$ cat src/rtl/fifo_pkg.sv
// Shared types and width helpers for the valid/ready FIFO controller and its output buffer.
package fifo_pkg;

    typedef enum logic [1:0] {
        BUF_EMPTY = 2'd0,
        BUF_ONE   = 2'd1,
        BUF_TWO   = 2'd2
    } buf_occ_e;

    localparam int BUF_DEPTH = 2;

    // One extra bit above the address is the wrap bit.
    function automatic int ptr_w(input int depth);
        return $clog2(depth) + 1;
    endfunction

    // RAM entries + one read in flight + two buffered words.
    function automatic int cnt_w(input int depth);
        return $clog2(depth + 3);
    endfunction

endpackage

$ cat src/rtl/fifo_skid2.sv
// Two-entry in-order output buffer; entry 0 is always the head.
//   state     | meaning
//   BUF_EMPTY | no words held, head invalid
//   BUF_ONE   | head word in entry 0
//   BUF_TWO   | head in entry 0, next word in entry 1
module fifo_skid2 import fifo_pkg::*; #(
    parameter int width_p = 8
) (
    input  logic               clk_i,
    input  logic               reset_i,
    input  logic               push_i,
    input  logic [width_p-1:0] push_data_i,
    input  logic               pop_i,
    output logic               head_valid_o,
    output logic [width_p-1:0] head_data_o,
    output buf_occ_e           occ_o
);

    buf_occ_e           r_occ, w_occ_nxt;
    logic [width_p-1:0] r_e0, r_e1, w_e0_nxt, w_e1_nxt;

    always_ff @(posedge clk_i or posedge reset_i) begin
        if (reset_i) begin
            r_occ <= BUF_EMPTY;
            r_e0  <= '0;
            r_e1  <= '0;
        end else begin
            r_occ <= w_occ_nxt;
            r_e0  <= w_e0_nxt;
            r_e1  <= w_e1_nxt;
        end
    end

    always_comb begin
        w_occ_nxt = r_occ;
        w_e0_nxt  = r_e0;
        w_e1_nxt  = r_e1;
        case (r_occ)
            BUF_EMPTY: begin
                if (push_i) begin
                    w_e0_nxt  = push_data_i;
                    w_occ_nxt = BUF_ONE;
                end
            end
            BUF_ONE: begin
                case ({push_i, pop_i})
                    2'b10: begin
                        w_e1_nxt  = push_data_i;
                        w_occ_nxt = BUF_TWO;
                    end
                    2'b01:   w_occ_nxt = BUF_EMPTY;
                    2'b11:   w_e0_nxt  = push_data_i;
                    default: w_occ_nxt = r_occ;
                endcase
            end
            BUF_TWO: begin
                if (pop_i) begin
                    w_e0_nxt = r_e1;
                    if (push_i)
                        w_e1_nxt = push_data_i;
                    else
                        w_occ_nxt = BUF_ONE;
                end
            end
            default: w_occ_nxt = BUF_EMPTY;
        endcase
    end

    assign head_valid_o = (r_occ != BUF_EMPTY);
    assign head_data_o  = r_e0;
    assign occ_o        = r_occ;

    // The controller's credit rule must keep a push away from a full, non-popping buffer.
    a_no_overflow: assert property (@(posedge clk_i) disable iff (reset_i)
        !(push_i && !pop_i && (r_occ == BUF_TWO)));

endmodule

$ cat src/rtl/fifo_1r1w_ctrl.sv
// Valid/ready FIFO controller over an external 1R1W synchronous RAM plus a 2-entry output buffer.
// Define FIFO_BYPASS_EN to let words skip the RAM when nothing older is stored or in flight.
module fifo_1r1w_ctrl import fifo_pkg::*; #(
    parameter int width_p = 8,
    parameter int depth_p = 512
) (
    input  logic                         clk_i,
    input  logic                         reset_i,
    input  logic                         valid_i,
    input  logic [width_p-1:0]           data_i,
    output logic                         ready_o,
    output logic                         valid_o,
    output logic [width_p-1:0]           data_o,
    input  logic                         ready_i,
    output logic [$clog2(depth_p+3)-1:0] count_o,
    output logic                         ram_wr_valid_o,
    output logic [$clog2(depth_p)-1:0]   ram_wr_addr_o,
    output logic [width_p-1:0]           ram_wr_data_o,
    output logic                         ram_rd_valid_o,
    output logic [$clog2(depth_p)-1:0]   ram_rd_addr_o,
    input  logic [width_p-1:0]           ram_rd_data_i
);

    localparam int AW = $clog2(depth_p);
    localparam int PW = ptr_w(depth_p);
    localparam int CW = cnt_w(depth_p);

    logic [PW-1:0]      r_wr_ptr, r_rd_ptr, w_ram_cnt;
    logic               r_inflight;
    logic [CW-1:0]      r_count;
    logic               w_enq, w_deq, w_credit, w_bypass;
    logic               w_push, w_head_valid;
    logic [width_p-1:0] w_push_data, w_head_data;
    logic [2:0]         w_occ_sum;
    buf_occ_e           w_occ;

    assign w_ram_cnt = r_wr_ptr - r_rd_ptr;

    // Gating with reset_i keeps ready_o low for the whole reset pulse.
    assign ready_o = !reset_i && (w_ram_cnt < PW'(depth_p));
    assign w_enq   = valid_i && ready_o;
    assign w_deq   = w_head_valid && ready_i;

    assign w_occ_sum = {1'b0, w_occ} + {2'b00, r_inflight} - {2'b00, w_deq};
    assign w_credit  = (w_occ_sum < 3'd2);

`ifdef FIFO_BYPASS_EN
    assign w_bypass = w_enq && (w_ram_cnt == '0) && !r_inflight && w_credit;
`else
    assign w_bypass = 1'b0;
`endif

    assign ram_wr_valid_o = w_enq && !w_bypass;
    assign ram_wr_addr_o  = r_wr_ptr[AW-1:0];
    assign ram_wr_data_o  = data_i;

    // ram_cnt only reflects earlier writes, so a read never targets this cycle's write.
    assign ram_rd_valid_o = (w_ram_cnt != '0) && w_credit;
    assign ram_rd_addr_o  = r_rd_ptr[AW-1:0];

    assign w_push      = r_inflight || w_bypass;
    assign w_push_data = r_inflight ? ram_rd_data_i : data_i;

    always_ff @(posedge clk_i or posedge reset_i) begin
        if (reset_i) begin
            r_wr_ptr   <= '0;
            r_rd_ptr   <= '0;
            r_inflight <= 1'b0;
            r_count    <= '0;
        end else begin
            r_wr_ptr   <= r_wr_ptr + {{(PW-1){1'b0}}, ram_wr_valid_o};
            r_rd_ptr   <= r_rd_ptr + {{(PW-1){1'b0}}, ram_rd_valid_o};
            r_inflight <= ram_rd_valid_o;
            r_count    <= r_count + {{(CW-1){1'b0}}, w_enq} - {{(CW-1){1'b0}}, w_deq};
        end
    end

    fifo_skid2 #(.width_p(width_p)) u_skid (
        .clk_i        (clk_i),
        .reset_i      (reset_i),
        .push_i       (w_push),
        .push_data_i  (w_push_data),
        .pop_i        (w_deq),
        .head_valid_o (w_head_valid),
        .head_data_o  (w_head_data),
        .occ_o        (w_occ)
    );

    assign valid_o = w_head_valid;
    assign data_o  = w_head_data;
    assign count_o = r_count;

endmodule
$ cat config.mk
export PLATFORM = ihp-sg13g2
export DESIGN_NAME = fifo_1r1w_ctrl
export DESIGN_NICKNAME = d
export VERILOG_FILES = /design/src/rtl/fifo_pkg.sv /design/src/rtl/fifo_skid2.sv /design/src/rtl/fifo_1r1w_ctrl.sv
export SDC_FILE = /design/constraint.sdc
export NUM_CORES = 1
export LEC_CHECK = 0
export BUFFER_PORTS_ARGS = -buffer_cell sg13g2_buf_1
export CORE_ASPECT_RATIO = 0.75
export CORE_MARGIN = 30
export CORE_UTILIZATION = 50
export DETAILED_ROUTE_END_ITERATION = 6
export PLACE_DENSITY = 0.78
export SYNTH_ARGS = -nofsm -noshare
export SYNTH_HDL_FRONTEND = slang
export SYNTH_SLANG_ARGS = --single-unit
$ cat constraint.sdc
create_clock -name clk_i -period 1.8 [get_ports clk_i]
set_input_delay 0.54 -clock clk_i [delete_from_list [all_inputs] [get_ports clk_i]]
set_output_delay 0.54 -clock clk_i [all_outputs]
set_load 0.005 [all_outputs]
$ cat ihp-sg13g2_excerpts/config.mk
# From ihp-sg13g2/config.mk (excerpt)
# The design's config.mk overrides what is set with ?=.
export DONT_USE_CELLS += \
sg13g2_lgcp_1 \
sg13g2_sighold \
sg13g2_slgcp_1 \
sg13g2_dfrbp_2
export CORE_MARGIN ?= 17.5
export PLACE_DENSITY ?= 0.65
export MIN_ROUTING_LAYER    ?= Metal2
export MAX_ROUTING_LAYER    ?= Metal5
$ cat ihp-sg13g2_excerpts/tech.lef
# From ihp-sg13g2/lef/sg13g2_tech.lef (excerpt)
LAYER Metal1
  TYPE ROUTING ;
  DIRECTION HORIZONTAL ;
  PITCH 0.42 ;
  WIDTH 0.16 ;
END Metal1
LAYER Metal2
  TYPE ROUTING ;
  DIRECTION VERTICAL ;
  PITCH 0.48 ;
  WIDTH 0.20 ;
END Metal2
LAYER Metal3
  TYPE ROUTING ;
  DIRECTION HORIZONTAL ;
  PITCH 0.42 ;
  WIDTH 0.20 ;
END Metal3
LAYER Metal4
  TYPE ROUTING ;
  DIRECTION VERTICAL ;
  PITCH 0.48 ;
  WIDTH 0.20 ;
END Metal4
LAYER Metal5
  TYPE ROUTING ;
  DIRECTION HORIZONTAL ;
  PITCH 0.42 ;
  WIDTH 0.20 ;
END Metal5
# From ihp-sg13g2/lef/sg13g2_stdcell.lef (excerpt)
SITE CoreSite
  CLASS CORE ;
  SIZE 0.48 BY 3.78 ;
END CoreSite
$ cat ihp-sg13g2_excerpts/setRC.tcl
# From ihp-sg13g2/setRC.tcl (excerpt)
# Resistance in kohm and capacitance in pF, per um of wire. Final timing uses extracted values instead.
set_layer_rc -layer Metal2 -resistance 2.53519E-03 -capacitance 1.69121E-04
set_layer_rc -layer Metal3 -resistance 1.54329E-03 -capacitance 1.82832E-04
set_layer_rc -layer Metal4 -resistance 6.31424E-04 -capacitance 1.66454E-04
set_layer_rc -layer Metal5 -resistance 6.84051E-04 -capacitance 8.57431E-05
set_wire_rc -signal -resistance 2.07259E-03 -capacitance 1.73072E-04
set_wire_rc -clock -resistance 2.48603E-03 -capacitance 1.44812E-04
$ cat ihp-sg13g2_excerpts/cells.lib
/* Parts of the Liberty data used for synthesis and timing (excerpt, values as in the source).
   Cells: for some kinds of gate, the type with the most total area after synthesis (run 1). It also
   covers part of the worst setup path after synthesis (run 1). Delay tables are given for some arcs
   of that path. Where several tables fit an arc's edges, the slowest sets its delay; tables that
   set no delay on this path are left out. Everything else is left out. */
/* ihp-sg13g2/lib/sg13g2_stdcell_typ_1p20V_25C.lib */
library (sg13g2_stdcell_typ_1p20V_25C) {
  delay_model : table_lookup;
  capacitive_load_unit (1,pf);
  leakage_power_unit : "1pW";
  time_unit : "1ns";
  voltage_unit : "1V";
  nom_temperature : 25;
  nom_voltage : 1.2;
  operating_conditions (sg13g2_stdcell_typ_1p20V_25C) {
    process : 1;
    temperature : 25;
    voltage : 1.2;
  }
  lu_table_template (TIMING_DELAY_7x7ds1) {
    variable_1 : input_net_transition;
    variable_2 : total_output_net_capacitance;
  }
  cell (sg13g2_a221oi_1) {
    area : 14.5152;
    pin (Y) {
      direction : "output";
      function : "!((A1*A2)+(B1*B2)+C1)";
      timing () {
        related_pin : "B2";
        timing_sense : negative_unate;
        timing_type : combinational;
        when : "(A1 * !A2 * B1 * !C1)";
        cell_rise (TIMING_DELAY_7x7ds1) {
          index_1 ("0.0186, 0.0966, 0.174, 0.3294, 0.6408, 1.263, 2.5074");
          index_2 ("0.001, 0.0234, 0.039, 0.0648, 0.108, 0.18, 0.3");
          values ( \
            "0.107336, 0.3069, 0.444153, 0.670791, 1.05023, 1.68157, 2.73412", \
            "0.136267, 0.33759, 0.475176, 0.70241, 1.08132, 1.71433, 2.76564", \
            "0.157489, 0.364341, 0.502094, 0.729024, 1.10886, 1.74051, 2.79396", \
            "0.190059, 0.415989, 0.55627, 0.784059, 1.16386, 1.79589, 2.8489", \
            "0.23475, 0.5061, 0.657984, 0.894278, 1.27707, 1.90975, 2.9628", \
            "0.292029, 0.639331, 0.81966, 1.08393, 1.48967, 2.13348, 3.18669", \
            "0.375875, 0.83052, 1.06028, 1.38107, 1.84952, 2.54799, 3.6347" \
          );
        }
      }
    }
    pin (A1) {
      direction : "input";
      capacitance : 0.00296655;
    }
    pin (A2) {
      direction : "input";
      capacitance : 0.00300247;
    }
    pin (B1) {
      direction : "input";
      capacitance : 0.00292453;
    }
    pin (B2) {
      direction : "input";
      capacitance : 0.00302059;
    }
    pin (C1) {
      direction : "input";
      capacitance : 0.0028559;
    }
  }
  cell (sg13g2_dfrbpq_1) {
    area : 48.9888;
    cell_leakage_power : 510.516;
    pin (Q) {
      direction : "output";
      function : "IQ";
      timing () {
        related_pin : "CLK";
        timing_sense : non_unate;
        timing_type : rising_edge;
        cell_fall (TIMING_DELAY_7x7ds1) {
          index_1 ("0.0186, 0.0966, 0.174, 0.3294, 0.6408, 1.263, 2.5074");
          index_2 ("0.001, 0.0234, 0.039, 0.0648, 0.108, 0.18, 0.3");
          values ( \
            "0.154285, 0.209118, 0.243731, 0.300859, 0.396453, 0.555453, 0.820278", \
            "0.191894, 0.246853, 0.281603, 0.338701, 0.434144, 0.593605, 0.857955", \
            "0.217177, 0.272107, 0.306819, 0.363899, 0.459339, 0.618299, 0.883161", \
            "0.253708, 0.308658, 0.343414, 0.400468, 0.495945, 0.654813, 0.919667", \
            "0.304544, 0.359502, 0.394272, 0.451322, 0.546755, 0.705678, 0.97054", \
            "0.373717, 0.428682, 0.463415, 0.520528, 0.615938, 0.774976, 1.03977", \
            "0.460282, 0.51517, 0.549932, 0.607023, 0.702482, 0.861511, 1.12629" \
          );
        }
      }
    }
    pin (CLK) {
      direction : "input";
      capacitance : 0.00276968;
    }
    pin (D) {
      direction : "input";
      capacitance : 0.00141962;
    }
    pin (RESET_B) {
      direction : "input";
      capacitance : 0.00508666;
    }
    ff (IQ,IQN) {
      clear : "RESET_B'";
      clocked_on : "CLK";
      next_state : "D";
    }
  }
  cell (sg13g2_mux2_1) {
    area : 18.144;
    cell_leakage_power : 246.339;
    pin (X) {
      direction : "output";
      function : "(!S*A0)+(S*A1)";
    }
    pin (A0) {
      direction : "input";
      capacitance : 0.00278055;
    }
    pin (A1) {
      direction : "input";
      capacitance : 0.00288461;
    }
    pin (S) {
      direction : "input";
      capacitance : 0.00505031;
    }
  }
  cell (sg13g2_o21ai_1) {
    area : 9.072;
    cell_leakage_power : 126.64;
    pin (Y) {
      direction : "output";
      function : "!((A1+A2)*B1)";
    }
    pin (A1) {
      direction : "input";
      capacitance : 0.00337155;
    }
    pin (A2) {
      direction : "input";
      capacitance : 0.0033406;
    }
    pin (B1) {
      direction : "input";
      capacitance : 0.00320963;
    }
  }
  cell (sg13g2_xnor2_1) {
    area : 14.5152;
    cell_leakage_power : 194.767;
    pin (Y) {
      direction : "output";
      function : "!(A^B)";
    }
    pin (A) {
      direction : "input";
      capacitance : 0.00562179;
    }
    pin (B) {
      direction : "input";
      capacitance : 0.00508831;
    }
  }
}
## Word level (Yosys, flattened, before mapping)

Cells that the tools add are included.

| storage, ports and cells | value |
|---|---|
| register bits after elaboration | 49 |
| output and inout port bits | 48 |

| operators by class | value |
|---|---|
| magnitude comparators | 2 |
| equality and inequality tests | 12 |
| reduce and logical (&&, ||, !) cells | 13 |
| add/subtract/negate cells | 7 |
| muxes and demuxes | 13 |

Operator list:

| cell | number |
|---|---|
| 2-to-1 mux 8 bit | 6 |
| adder 10 x 1 -> 10 bit | 3 |
| one-hot mux 8 bit (3 select lines) | 1 |
| one-hot mux 8 bit (2 select lines) | 1 |
| AND reduction 4 bit | 3 |
| < comparator 10 bit, second input constant | 1 |
| nonzero test 10 bit | 1 |
| subtractor 10 x 1 -> 10 bit | 1 |
| subtractor 10 bit | 1 |
| != test 2 bit, second input constant | 4 |
| equality test 2 bit, second input constant | 3 |
| 2-to-1 mux 2 bit | 3 |
| one-hot mux 2 bit (3 select lines) | 1 |
| equality test 2 x 1 -> 1 bit, second input constant | 2 |
| logical AND 1 bit | 4 |
| != test 2 x 1 -> 1 bit, second input constant | 2 |
| one-hot mux 2 bit (2 select lines) | 1 |
| nonzero test 2 bit | 2 |
| adder 2 x 1 -> 3 bit | 1 |
| < comparator 3 x 2 -> 1 bit, second input constant | 1 |
| != test 3 x 2 -> 1 bit, second input constant | 1 |
| nonzero test 3 bit | 1 |
| subtractor 3 x 1 -> 3 bit | 1 |
| zero test 2 bit | 1 |
| zero test 1 bit | 1 |

## Longest topological paths before layout

Gate-level depths: netlist (run 1).

| logic depth | value |
|---|---|
| depth after elaboration | 6 |
| gate-level depth with buffers | 11 |
| depth with buffers taken out | 9 |

## Modules after synthesis

Synthesis (run 1) repeated with hierarchy kept, for this count alone.

| unflattened totals | value |
|---|---|
| cell total of the unflattened synthesis | 299 |
| area total of the unflattened synthesis | 5212.5 um^2 |

Modules (own cells, without submodules):

| module | seq. area each (um^2) | cells an instance | area each (um^2) | instances |
|---|---|---|---|---|
| fifo_1r1w_ctrl | 1518.7 | 236 | 3654.1 | 1 |
| fifo_skid2 | 881.8 | 63 | 1558.5 | 1 |

## Least setup slack after synthesis (run 1)

No wires, ideal clock.

| timing | value |
|---|---|
| kind | register to output |
| start | register r_rd_ptr[1] |
| end | output ram_wr_valid_o |
| arrival | 1.237 ns |
| buffers on the path | 2 |
| path slack | 0.023 ns |
| cell stages (with the launch flop) | 10 |
| cell sequence | dfrbpq_1 -> and2_1 -> a221oi_1 -> a221oi_1 -> or4_1 -> buf_2 -> and4_2 -> nor2_2 -> inv_4 -> buf_8 |

| between the ends | value |
|---|---|
| word-level cells in the longest chain between the ends | 4 |

Ends and longest elaborated chain:

| item | RTL line | text |
|---|---|---|
| from (decl) | fifo_1r1w_ctrl.sv:28 | `logic [PW-1:0] r_wr_ptr, r_rd_ptr, w_ram_cnt;` |
| from (signal assigned) | fifo_1r1w_ctrl.sv:72 | `r_rd_ptr <= r_rd_ptr + {{(PW-1){1'b0}}, ram_rd_valid_o};` |
| subtractor 10 bit | fifo_1r1w_ctrl.sv:37 | `assign w_ram_cnt = r_wr_ptr - r_rd_ptr;` |
| < comparator 10 bit | fifo_1r1w_ctrl.sv:40 | `assign ready_o = !reset_i && (w_ram_cnt < PW'(depth_p));` |
| logical AND 1 bit | fifo_1r1w_ctrl.sv:40 |  |
| logical AND 1 bit | fifo_1r1w_ctrl.sv:41 | `assign w_enq = valid_i && ready_o;` |
| to (decl) | fifo_1r1w_ctrl.sv:16 | `output logic ram_wr_valid_o,` |

Every way passes these cells.

## Worst setup path in the final report (run 1)

| timing | value |
|---|---|
| start | register r_rd_ptr[0] |
| end | output ram_rd_valid_o |

| between the ends | value |
|---|---|
| word-level cells in the longest chain between the ends | 3 |

Ends and longest elaborated chain:

| item | RTL line | text |
|---|---|---|
| subtractor 10 bit | fifo_1r1w_ctrl.sv:37 |  |
| nonzero test 10 bit | fifo_1r1w_ctrl.sv:58 | `assign ram_rd_valid_o = (w_ram_cnt != '0) && w_credit;` |
| logical AND 1 bit | fifo_1r1w_ctrl.sv:58 |  |
| to (decl) | fifo_1r1w_ctrl.sv:19 | `output logic ram_rd_valid_o,` |

Every way passes these cells.

## The excerpt's cells in the synthesized netlist (run 1)

Instances and area:

| cell | number | area (um^2) |
|---|---|---|
| dfrbpq_1 | 49 | 2400.5 |
| xnor2_1 | 25 | 362.9 |
| mux2_1 | 18 | 326.6 |
| o21ai_1 | 28 | 254.0 |
| a221oi_1 | 3 | 43.5 |
| other types (27) | 199 | 1799.6 |
| all cells | 322 | 5187.1 |

## Cell delays on the worst setup path before layout (run 1)

No wires, ideal clock.

| start of the path | value |
|---|---|
| kind | register to output |
| launch clock arrival | 0.0000 ns |

Arcs:

| cell | arc | edges | input transition (ns) | fanout | output load (pF) | cell delay (ns) | arrival at the output (ns) |
|---|---|---|---|---|---|---|---|
| dfrbpq_1 | CLK->Q | rise->fall | 0.0000 | 6 | 0.0216 | 0.1958 | 0.1958 |
| and2_1 | A->X | fall->fall | 0.0737 | 2 | 0.0058 | 0.0923 | 0.2881 |
| a221oi_1 | B2->Y | fall->rise | 0.0303 | 1 | 0.0030 | 0.1300 | 0.4181 |
| a221oi_1 | A2->Y | rise->fall | 0.1083 | 3 | 0.0083 | 0.1266 | 0.5447 |
| or4_1 | B->X | fall->fall | 0.1016 | 1 | 0.0026 | 0.2153 | 0.7599 |
| buf_2 | A->X | fall->fall | 0.0409 | 6 | 0.0168 | 0.0927 | 0.8526 |
| and4_2 | C->X | fall->fall | 0.0391 | 3 | 0.0119 | 0.1122 | 0.9648 |
| nor2_2 | A->Y | fall->rise | 0.0372 | 7 | 0.0309 | 0.1355 | 1.1003 |
| inv_4 | A->Y | rise->fall | 0.1537 | 2 | 0.0134 | 0.0519 | 1.1522 |
| buf_8 | A->X | fall->fall | 0.0374 | 10 | 0.0362 | 0.0844 | 1.2366 |

| end of the path | value |
|---|---|
| arrival | 1.2366 ns |
| required time | 1.2600 ns |
| path slack | 0.0234 ns |

==> results of run 1 <==
==> cells in the final DEF (no fill, tap or decap), types with 2 or more instances in the layout <==
master and count:
a21oi_2 3, xor2_1 9, xnor2_1 25, nor2_1 9, and2_1 9, nor2b_1 10
a22oi_1 7, nor3_1 10, nand2b_1 20, nand2_1 24, nand4_1 7, a221oi_1 3
nor2_2 2, nand3_1 7, and4_1 3, buf_4 9, dfrbpq_1 42, o21ai_1 28
buf_1 113, nor4_1 8, a21oi_1 6, a21o_1 2, buf_8 2, or2_1 6
inv_1 19, dfrbpq_2 7, buf_2 5, mux2_1 18
==> registers in the layout (all words and copies together) (netlist names) <==
name                flops
u_skid.r_e1             8
r_wr_ptr               10
count_o                10
r_inflight              1
r_rd_ptr               10
u_skid.head_data_o      8
u_skid.occ_o            2
==> routing by layer <==
metal	vias to the layer above	global-route usage [%]	routed length (um)
Metal5	-	0	0
Metal4	0	0	200
Metal3	47	8.17	4540
Metal2	1184	14.6	6350
Metal1	1314	-	-
==> through the flow <==
stage | instance area, um^2 | util, %
2_1_floorplan | 5190 | -
3_3_place_gp | 5740 | 56.3
3_5_place_dp | 5740 | 56.3
4_1_cts | 5970 | 58.7
5_1_grt | 6050 | 59.4
6_report | 6050 | 59.4
==> kinds of logic (layout without fill, tap and decap cells) <==
family                    count (synthesis)  in the layout  share of synthesized area (%)
buffers and inverters                    49            150                           6.86
and+or+nand+nor                         123            123                           21.7
DFF                                      49             49                           46.3
AOI/OAI and AO/OA                        49             49                           9.37
muxes                                    18             18                           6.30
xor gates and xnor gates                 34             34                           9.51
==> worst max-delay path: stages (launching register included) <==
cell,delay (ps)
dfrbpq_2,200
and2_1,90
a221oi_1,160
a221oi_1,150
or4_1,240
a21o_1,160
a21oi_2,100
nor2_2,50
buf_2,90
==> repair_timing <==
item                                   4_1_cts  5_1_grt
setup buffers                                4        5
pin swaps                                    6       10
gates resized for setup                     12        8
endpoints found under the hold margin        0        0
setup endpoints to repair                    4        5
==> layout make-up <==
type                       count  area share (%)
clock buffer                   9            2.16
clock inverter                 7           0.630
inverter                      14            1.38
multi-input combinational    224            40.8
sequential                    49            39.9
timing repair buffer         120            15.1
==> power by group <==
group	total, mW	internal, mW	switching (mW)
combinational	1.76	0.870	0.890
sequential	2.45	2.17	0.277
clock	0.458	0.196	0.262
==> worst min path at each step <==
| stage | startpoint | to | slack (ps) | cells past startpoint |
|---|---|---|---|---|
| after floorplan | r_wr_ptr[9]$_DFF_PP0_ | r_wr_ptr[9]$_DFF_PP0_ | 260 | 1 |
| after global placement | count_o[9]$_DFF_PP0_ | count_o[9]$_DFF_PP0_ | 270 | 1 |
| after detailed placement | count_o[9]$_DFF_PP0_ | count_o[9]$_DFF_PP0_ | 270 | 1 |
| after CTS | count_o[9]$_DFF_PP0_ | count_o[9]$_DFF_PP0_ | 290 | 1 |
| after global routing | count_o[9]$_DFF_PP0_ | count_o[9]$_DFF_PP0_ | 310 | 1 |
| final | count_o[9]$_DFF_PP0_ | count_o[9]$_DFF_PP0_ | 280 | 1 |
==> summary.md, run 1 <==
| Metric | Value |
|---|---|
| Reg2Reg Setup Slack | approximately 50 ps |
| Die height | 148 um |
| Critical Path AT | around 1500 ps |
| # H-tree levels | 3 |
| TAP cells | 0 |
| Period utilization | 112% |
| Fin Hold WS | ~280 ps |
| Crit path capture | ram_rd_valid_o |
| PwrDens | ~770 nW/um^2 |
| Worst Setup SP | r_rd_ptr[0]$_DFF_PP0_ |
| Area of the multi-input gates | ~2500 um^2 |
| Cell Area, Synth | about 5200 um^2 |
| CP endpoint kind | output pin |
| Synth warnings | 1 |
| CTS Sinks | 49 |
| Final Non-Filler Cells | around 420 |
| Post-Synthesis Cells | about 320 |
| Post-DP HPWL | approximately 9000 um |
| Routed wire length per instance | 26.2 um |
| Detailed Route WL | approximately 11000 um |
| Layout area overhead | 16.6% |
| Max-cap viol count | 0 |
| Routability Congestion | ~0.50 |
| Count leader, synth | dfrbpq_1 |
| Clock Skew | around 12 ps |
| Syn_nets | ~340 |
| Clock transition at path regs | around 50 ps |
| Fin worst setup slack | -210 ps |
| Yosys cell types | 32 |
| Synth Register Bits | between 40 and 50 |
| Pre-antenna DRT Iters | 4 |
| PortBufs | 67 |
| First-pass GRT wire length | roughly 16000 um |
| Yosys top cell by area | dfrbpq_1 |
| Top-area cell type share of the netlist area | between 40% and 50% |
| Die Area | approximately 26000 um^2 |
| Filler Cells Inserted | roughly 560 |
| Register area | 2410 um^2 |
| Critical setup path kind | reg -> out |
| Final #Nets | 438 |
| Ports | 68 |
| Largest net degree at the start of global routing | 9 |
| Synth Flop Type | dfrbpq_1 |
| Required @ worst endpoint | 1260 ps |
| Final Critical Period | 2010 ps |
| IR drop worst, VDD | ~10 mV |
| Hold Path Class | reg -> reg |
| Max_slew headroom | between 80% and 90% |
| Endpoints failing setup | 3 |
| Lkg Pwr | ~290 nW |
| Failing checks | setup timing |
| DRC violation count after routing | 0 |
| Worst Path Max Fanout | 4 |
| Status | finished with violations |
| Placement Setup Slack | -15.7 ps |
| Antenna-violating nets left | 0 |
| Starting Density | approximately half |
| RSZ-0062 raised after global routing | yes |
| Core Region | 10200 um^2 |
| Fin Setup TNS | -612 ps |
| Critical path startpoint category | flop |
| CTS tree | done |
| PnR Total Power | ~4.7 mW |
| Slew Viols, Final | 0 |
| Die W | 178 um |
| Share of post-route cells with drive strength above 1 | a little over 8% |
| Num rows | 23 |
| RR Startpoint | r_rd_ptr[0]$_DFF_PP0_ |
| Reg2reg path depth | 11 |
| ANT cells | 0 |
| Antenna violations before repair | 0 |
| Number of global-route vias before repair | 2478 |
| Synth area leaders | dfrbpq_1, xnor2_1, mux2_1 |
| Crit Reg-Reg Endpoint | r_wr_ptr[2]$_DFF_PP0_ |
| Post-synth top cells | dfrbpq_1, buf_1, o21ai_1, xnor2_1, nand2_1 |
| Final hold vios | 0 |
| Drt via density | 6.02 |
| Clk root buf | buf_4 |
| Worst skew pair latency | 240 ps |
| Max-fanout violation count | 0 |
| Maximum root-to-sink buffer count | 2 |
| DP Cell Count | between 300 and 400 |
| Fmax | between 400 and 500 MHz |
| Hold buffers post-CTS | 0 |
| DRT iter0 DRCs | between 100 and 150 |
| Inserted Clock Buffers | 9 |
| Avg Cell Area, Syn | 16.1 um^2 |
| Total GRT Usage | between 5 and 6% |
| Slew at the pin closest to its max-slew limit | around 470 ps |
| Post-synthesis sequential area ratio | a little under half |
| Vias | between 2000 and 3000 |
| Global route overflow | 0 |
Note: power is estimated with default switching activity, not from simulation.
==> run 2: changes to the inputs <==
- BUFFER_PORTS_ARGS: -buffer_cell sg13g2_buf_1 -> default
- DONT_BUFFER_PORTS: default -> 1
- PLACE_DENSITY: 0.78 -> 0.7
- SETUP_SLACK_MARGIN: default -> 0.15
==> summary.md, run 2 (synthesized netlist as in run 1, its figures left out) <==
| Metric | Value |
|---|---|
| Largest net degree at the start of global routing | 9 (unchanged) |
| Filler Cells Inserted | 552 (-2.0%) |
| Commonest cells after routing, fill and taps aside | dfrbpq_1, buf_1, o21ai_1 |
| Fin Setup TNS | -529 ps (+82.7 ps) |
| Routed wire length per instance | 28.6 um (+9.0%) |
| Reg2Reg Setup Slack | 10 ps (-40 ps) |
| Routed wl Metal3 | 4520 um (-0.53%) |
| Post-DP HPWL | 7910 um (-10%) |
| Reg2reg path depth | 11 (unchanged) |
| Clk root buf | buf_4 |
| Area of the multi-input gates | 2560 um^2 (+3.8%) |
| Commonest non-fill, non-tap cell in the layout | dfrbpq_1 |
| Final #Nets | 366 (-16%) |
| CTS Sinks | 49 (unchanged) |
| RR Startpoint | r_rd_ptr[0]$_DFF_PP0_ |
| Slew Viols, Final | 0 (unchanged) |
| Total GRT Usage | 5.09% (-0.42 points) |
| Critical setup path kind | reg -> out |
| Vias | 2222 (-13%) |
| Required @ worst endpoint | 1260 ps (about the same) |
| Die W | 178 um (unchanged) |
| Critical path startpoint category | flop |
| Slew at the pin closest to its max-slew limit | 462 ps (-9.37 ps) |
| Inserted Clock Buffers | 9 (unchanged) |
| Layout area overhead | 9.23% |
| WL Metal4 | 194 um (-3.0%) |
| Hold buffers post-CTS | 0 (unchanged) |
| Max_slew headroom | 81.6% (+0.37 points) |
| DRT iter0 DRCs | 164 (+13%) |
| Final hold vios | 0 (unchanged) |
| Detailed Route WL | 10000 um (-9.6%) |
| Worst skew pair latency | 230 ps (about the same) |
| Maximum root-to-sink buffer count | 2 (unchanged) |
| CTS tree | done |
| PortBufs | 0 (-100%) |
| Antenna-violating nets left | 0 (unchanged) |
| Status | finished with violations |
| Hold Path Class | reg -> reg |
| Ports | 68 (unchanged) |
| Antenna violations before repair | 0 (unchanged) |
| Final Critical Period | 2000 ps (-8.05 ps) |
| Die height | 148 um (unchanged) |
| Core Region | 10200 um^2 (unchanged) |
| First-pass GRT wire length | 14800 um (-8.7%) |
| RSZ-0062 raised after global routing | yes |
| Global route overflow | 0 (unchanged) |
| Lkg Pwr | 313 nW (+9.4%) |
| Pre-antenna DRT Iters | 4 (unchanged) |
| Endpoints failing setup | 3 (unchanged) |
| Sw Share | 30.1% (-0.50 points) |
| P_int | 3.09 mW (-4.5%) |
| Clock Skew | 4.70 ps (-7.37 ps) |
| Finished Core Util | 55.6% (-3.7 points) |
| DRC violation count after routing | 0 (unchanged) |
| Clock power frac | 9.7% (about the same) |
| Fin worst setup slack | -202 ps (+8.05 ps) |
| Max-cap viol count | 0 (unchanged) |
| Crit path capture | ram_wr_valid_o |
| Failing checks | setup timing |
| Clock transition at path regs | 50 ps (about the same) |
| ANT cells | 0 (unchanged) |
| CP endpoint kind | output pin |
| Period utilization | 111% (-0.45 points) |
| PwrDens | 781 nW/um^2 (+1.2%) |
| Max-fanout violation count | 0 (unchanged) |
| IR drop worst, VDD | 7.61 mV (-27%) |
| Fmax | 499 MHz (+0.40%) |
| Worst Path Max Fanout | 7 (+3) |
| Share of power burned in registers | 56.3% (+3.8 points) |
| Combinational share of power | 34.0% (-3.7 points) |
| Number of global-route vias before repair | 2229 (-10%) |
| Register area | 2410 um^2 (-0.23%) |
| TAP cells | 0 (unchanged) |
| DRT Metal2 WL | 5280 um (-17%) |
| Num rows | 23 (unchanged) |
| Starting Density | 50.9% (unchanged) |
| Crit Reg-Reg Endpoint | r_rd_ptr[3]$_DFF_PP0_ |
| # H-tree levels | 3 (unchanged) |
| Share of post-route cells with drive strength above 1 | 13.1% (+4.8 points) |
| Routability Congestion | 0.505 (+1.9%) |
| Worst Setup SP | r_rd_ptr[0]$_DFF_PP0_ |
| Critical Path AT | 1460 ps (about the same) |
| Switching Power | 1.33 mW (-6.7%) |
| Die Area | 26300 um^2 (unchanged) |
| Drt via density | 6.33 (+5.2%) |
[run 2: worst max-delay path, cell delays in order, from the launching register on]
cell and delay (ps):
dfrbpq_2 240, and2_1 120, a221oi_1 80, a221oi_1 230
or4_1 160, buf_2 80, and4_2 190, nor2_2 60
inv_4 60
[run 2: worst min-delay path by stage]
stage / from / end / slack, ps / cells past startpoint
2_1_floorplan: r_wr_ptr[9]$_DFF_PP0_ / r_wr_ptr[9]$_DFF_PP0_ / 260 / 1
3_3_place_gp: r_wr_ptr[9]$_DFF_PP0_ / r_wr_ptr[9]$_DFF_PP0_ / 280 / 1
3_5_place_dp: r_wr_ptr[9]$_DFF_PP0_ / r_wr_ptr[9]$_DFF_PP0_ / 290 / 1
4_1_cts: r_wr_ptr[9]$_DFF_PP0_ / r_wr_ptr[9]$_DFF_PP0_ / 300 / 1
5_1_grt: r_wr_ptr[9]$_DFF_PP0_ / r_wr_ptr[9]$_DFF_PP0_ / 300 / 1
6_report: r_wr_ptr[9]$_DFF_PP0_ / r_wr_ptr[9]$_DFF_PP0_ / 290 / 1
[run 2: stage by stage]
step / power [mW] / cells / hold slack, ps / instance area, um^2 / setup WS [ps]
final: 4.42 / 351 / 286 / 5670 / -202
after global routing: 4.72 / 351 / 301 / 5670 / -336
after CTS: 4.40 / 345 / 297 / 5500 / -211
after detailed placement: 3.92 / 323 / 286 / 5210 / 35.9
after global placement: 3.88 / 323 / 276 / 5210 / 102
after floorplan: 3.54 / 322 / 264 / 5210 / 69.7
[run 2: layer usage]
layer / track usage [%] / share of wire, % / vias to the layer above
Metal1: - / - / 1173
Metal2: 12.3 / 53 / 1007
Metal3: 8.51 / 45 / 38
Metal4: 0 / 1.9 / 4
Metal5: 0 / 0.29 / -
[run 2: layout make-up]
| cell class | instances | area share (%) |
|---|---|---|
| Clock inverter | 7 | 0.672 |
| Sequential cell | 49 | 42.5 |
| Multi-Input combinational cell | 224 | 45.2 |
| Inverter | 14 | 1.54 |
| Clock buffer | 9 | 2.31 |
| Timing Repair Buffer | 48 | 7.75 |
[run 2: repair_timing]
item                       4_1_cts  5_1_grt
pin swaps                        5       14
gates resized for setup         10       21
setup endpoints to repair       23       30
setup buffers                    6        6
[run 2: power by group through the flow]
stage	Sequential, mW	Combinational [mW]	Clock (mW)
6_report	2.49	1.50	0.429
5_1_grt	2.56	1.67	0.482
4_1_cts	2.51	1.44	0.447
3_5_place_dp	2.53	1.39	0
3_3_place_gp	2.52	1.37	0
2_1_floorplan	2.44	1.10	0
==> run 3: changes to the inputs <==
- ABC_AREA: default -> 1
- clock period: 1.8 -> 1.6 ns (I/O delays scaled with it)
==> summary.md, run 3 <==
| Metric | Value |
|---|---|
| Status | finished with violations |
| Failing checks | setup timing |
| Slowest CP cell | dfrbpq_2 |
| Count leader, synth | dfrbpq_1 |
| Syn_nets | 372 (+8.8%) |
| IR drop worst, VDD | 14.9 mV (+96%) |
| ANT cells | 0 (unchanged) |
| Final Critical Period | 1900 ps |
| Synth Register Bits | 49 (unchanged) |
| Core Region | 10100 um^2 (-0.41%) |
| Die Area | 26200 um^2 (-0.59%) |
| # H-tree levels | 3 (unchanged) |
| RR Startpoint | r_rd_ptr[4]$_DFF_PP0_ |
| Pre-antenna DRT Iters | 4 (unchanged) |
| Final #Nets | 490 (+34%) |
| Starting Density | 50.7% (-0.27 points) |
| Share of post-route cells with drive strength above 1 | 21.3% (+8.2 points) |
| Ports | 68 (unchanged) |
| Routability Congestion | 0.503 (-0.40%) |
| Routed wl Metal3 | 4880 um (+8.0%) |
| Critical Path AT | 2010 ps (+550 ps) |
| TAP cells | 0 (unchanged) |
| Synth area leaders | dfrbpq_1, xnor2_1, nand2_1 |
| CTS Sinks | 49 (unchanged) |
| Number of global-route vias before repair | 2548 (+14%) |
| Max-fanout violation count | 0 (unchanged) |
| Worst skew pair latency | 240 ps (about the same) |
| First-pass GRT wire length | 16600 um (+12%) |
| Hold Path Class | reg -> reg |
| Global route overflow | 0 (unchanged) |
| Slew Viols, Final | 0 (unchanged) |
| Commonest cells after routing, fill and taps aside | buf_1, inv_1, nand2_1, dfrbpq_1, nor2_1 |
| Reg2reg path depth | 23 (+12) |
| Yosys cell types | 24 (-25%) |
| Die W | 177 um (-0.32%) |
| Fmax | around 530 MHz |
| Yosys top cell by area | dfrbpq_1 |
| Required @ worst endpoint | 1710 ps (+450 ps) |
| Worst Path Max Fanout | 4 (-3) |
| Largest net degree at the start of global routing | 9 (unchanged) |
| Layout area overhead | 22.4% |
| Fin worst setup slack | -304 ps (-102 ps) |
| PortBufs | 0 (unchanged) |
| Top-area cell type share of the netlist area | 46.7% (+0.44 points) |
| Placement Setup Slack | -265 ps (-301 ps) |
| Vias | 2477 (+11%) |
| DRT Metal2 WL | 5540 um (+4.9%) |
| Detailed Route WL | 10600 um (+5.3%) |
| Max_slew headroom | 86.9% (+5.3 points) |
| Fin Setup TNS | -5180 ps (-4650 ps) |
| Crit Reg-Reg Endpoint | r_wr_ptr[1]$_DFF_PP0_ |
| Cell mode on critical path | buf_1 |
| Synth Flop Type | dfrbpq_1 |
| Clk root buf | buf_4 |
| Post-synth top cells | dfrbpq_1, nand2_1, inv_1, nor2_1, buf_1 |
| Avg Cell Area, Syn | 14.6 um^2 (-9.4%) |
| Period utilization | 119% |
| PwrDens | 894 nW/um^2 (+14%) |
| Clock Skew | 6.29 ps (+1.59 ps) |
| Hold Path End | r_rd_ptr[9]$_DFF_PP0_ |
| Final hold vios | 0 (unchanged) |
| Cell Area, Synth | 5140 um^2 (-0.94%) |
| Synth warnings | 1 (unchanged) |
| Total GRT Usage | 5.62% (+0.53 points) |
| Cell chain of the critical path | buf_8, nand2_2, nand2_2, nor2_2, nand2_2, nand2_2, nand3_1, nand2_1, nand3_1, nand2_2, nand3_1, buf_2, nor2_2, buf_1, buf_1, buf_2, buf_1, buf_1, buf_1, buf_1, buf_2, buf_1, xnor2_1 |
| Lkg Pwr | 277 nW (-11%) |
| Endpoints failing setup | 26 (+23) |
| Hold buffers post-CTS | 0 (unchanged) |
| Num rows | 23 (unchanged) |
| Reg2Reg Setup Slack | -300 ps (-310 ps) |
| Post-synthesis sequential area ratio | 46.7% (+0.44 points) |
| CP peak stage delay | 200 ps (-40 ps) |
| Drt via density | 5.21 (-18%) |
| Post-DP HPWL | 8220 um (+3.9%) |
| RSZ-0062 raised after global routing | yes |
| Critical path startpoint category | flop |
| Routed wire length per instance | 22.2 um (-22%) |
| Antenna violations before repair | 0 (unchanged) |
| Antenna-violating nets left | 0 (unchanged) |
| DRT iter0 DRCs | 137 (-16%) |
| DRC violation count after routing | 0 (unchanged) |
| CP endpoint kind | flop |
| Commonest non-fill, non-tap cell in the layout | buf_1 |
| Die height | 148 um (-0.28%) |
| WL Metal4 | 137 um (-29%) |
| HP Start | r_rd_ptr[9]$_DFF_PP0_ |
| Clock transition at path regs | 50 ps (about the same) |
| Maximum root-to-sink buffer count | 2 (unchanged) |
| Slew at the pin closest to its max-slew limit | 330 ps (-133 ps) |
| Critical setup path kind | reg -> reg |
| Post-Synthesis Cells | 352 (+9.3%) |
| Inserted Clock Buffers | 9 (unchanged) |
| Cell depth of the worst hold path | 1 (unchanged) |
| Max-cap viol count | 0 (unchanged) |
| CTS tree | done |
## run 3: layer usage
metal	global-route usage [%]	part of all wire [%]
Metal3	9.45	46
Metal2	13.4	52
Metal5	0	0
Metal4	0.0512	1.3
## run 3: worst max path at each step
stage,start,endpoint,cells after the start
2_1_floorplan,r_wr_ptr[4]$_DFF_PP0_,count_o[8]$_DFF_PP0_,21
3_3_place_gp,r_wr_ptr[5]$_DFF_PP0_,count_o[8]$_DFF_PP0_,20
3_5_place_dp,r_wr_ptr[5]$_DFF_PP0_,count_o[8]$_DFF_PP0_,20
4_1_cts,r_wr_ptr[4]$_DFF_PP0_,ram_wr_valid_o,14
5_1_grt,r_rd_ptr[4]$_DFF_PP0_,r_wr_ptr[9]$_DFF_PP0_,21
6_report,r_rd_ptr[4]$_DFF_PP0_,r_wr_ptr[1]$_DFF_PP0_,23
## run 3: critical path: cells and delay by family, from the launching register on
family | cells | cell delay, ps
buf+inv | 11 | 790
simple gates | 11 | 690
flops | 1 | 200
xor+xnor | 1 | 80
## run 3: power by group
part	internal (mW)	total [mW]	switching [mW]
Combinational	1.11	2.41	1.30
Sequential	2.42	2.70	0.280
Clock	0.221	0.508	0.287
## run 3: kinds of logic (layout without fill, tap and decap cells)
| kind of cell | Yosys count | count (layout) | share of synthesized area, % |
|---|---|---|---|
| XOR/XNOR | 36 | 36 | 10.2 |
| AND/OR/NAND/NOR | 128 | 128 | 21.3 |
| AO/OA/AOI/OAI | 45 | 45 | 8.12 |
| flip-flops | 49 | 49 | 46.7 |
| buffers and inverters | 86 | 209 | 10.8 |
| multiplexers | 8 | 8 | 2.82 |
## run 3: stage by stage
step	total power, mW	cell area (um^2)	hold slack, ps	util (%)	instances
6_report	5.62	6290	290	62.0	475
3_3_place_gp	4.82	5670	283	55.9	415
3_5_place_dp	4.89	5670	288	55.9	415
5_1_grt	6.04	6290	307	62.0	475
4_1_cts	5.60	6220	291	61.3	470
2_1_floorplan	4.15	5200	268	-	352
## run 3: final cells by class
class,instances,area [um^2]
multi-input combinational,217,2250
clock inverter,7,38.1
clock buffer,9,131
sequential,49,2420
fill,528,3850
timing repair buffer,137,1090
inverter,56,359
## run 3: what timing repair did
item	in CTS	in global routing
setup buffers	39	5
pin swaps	11	9
resized for setup	24	9
endpoints found under the setup margin	26	36
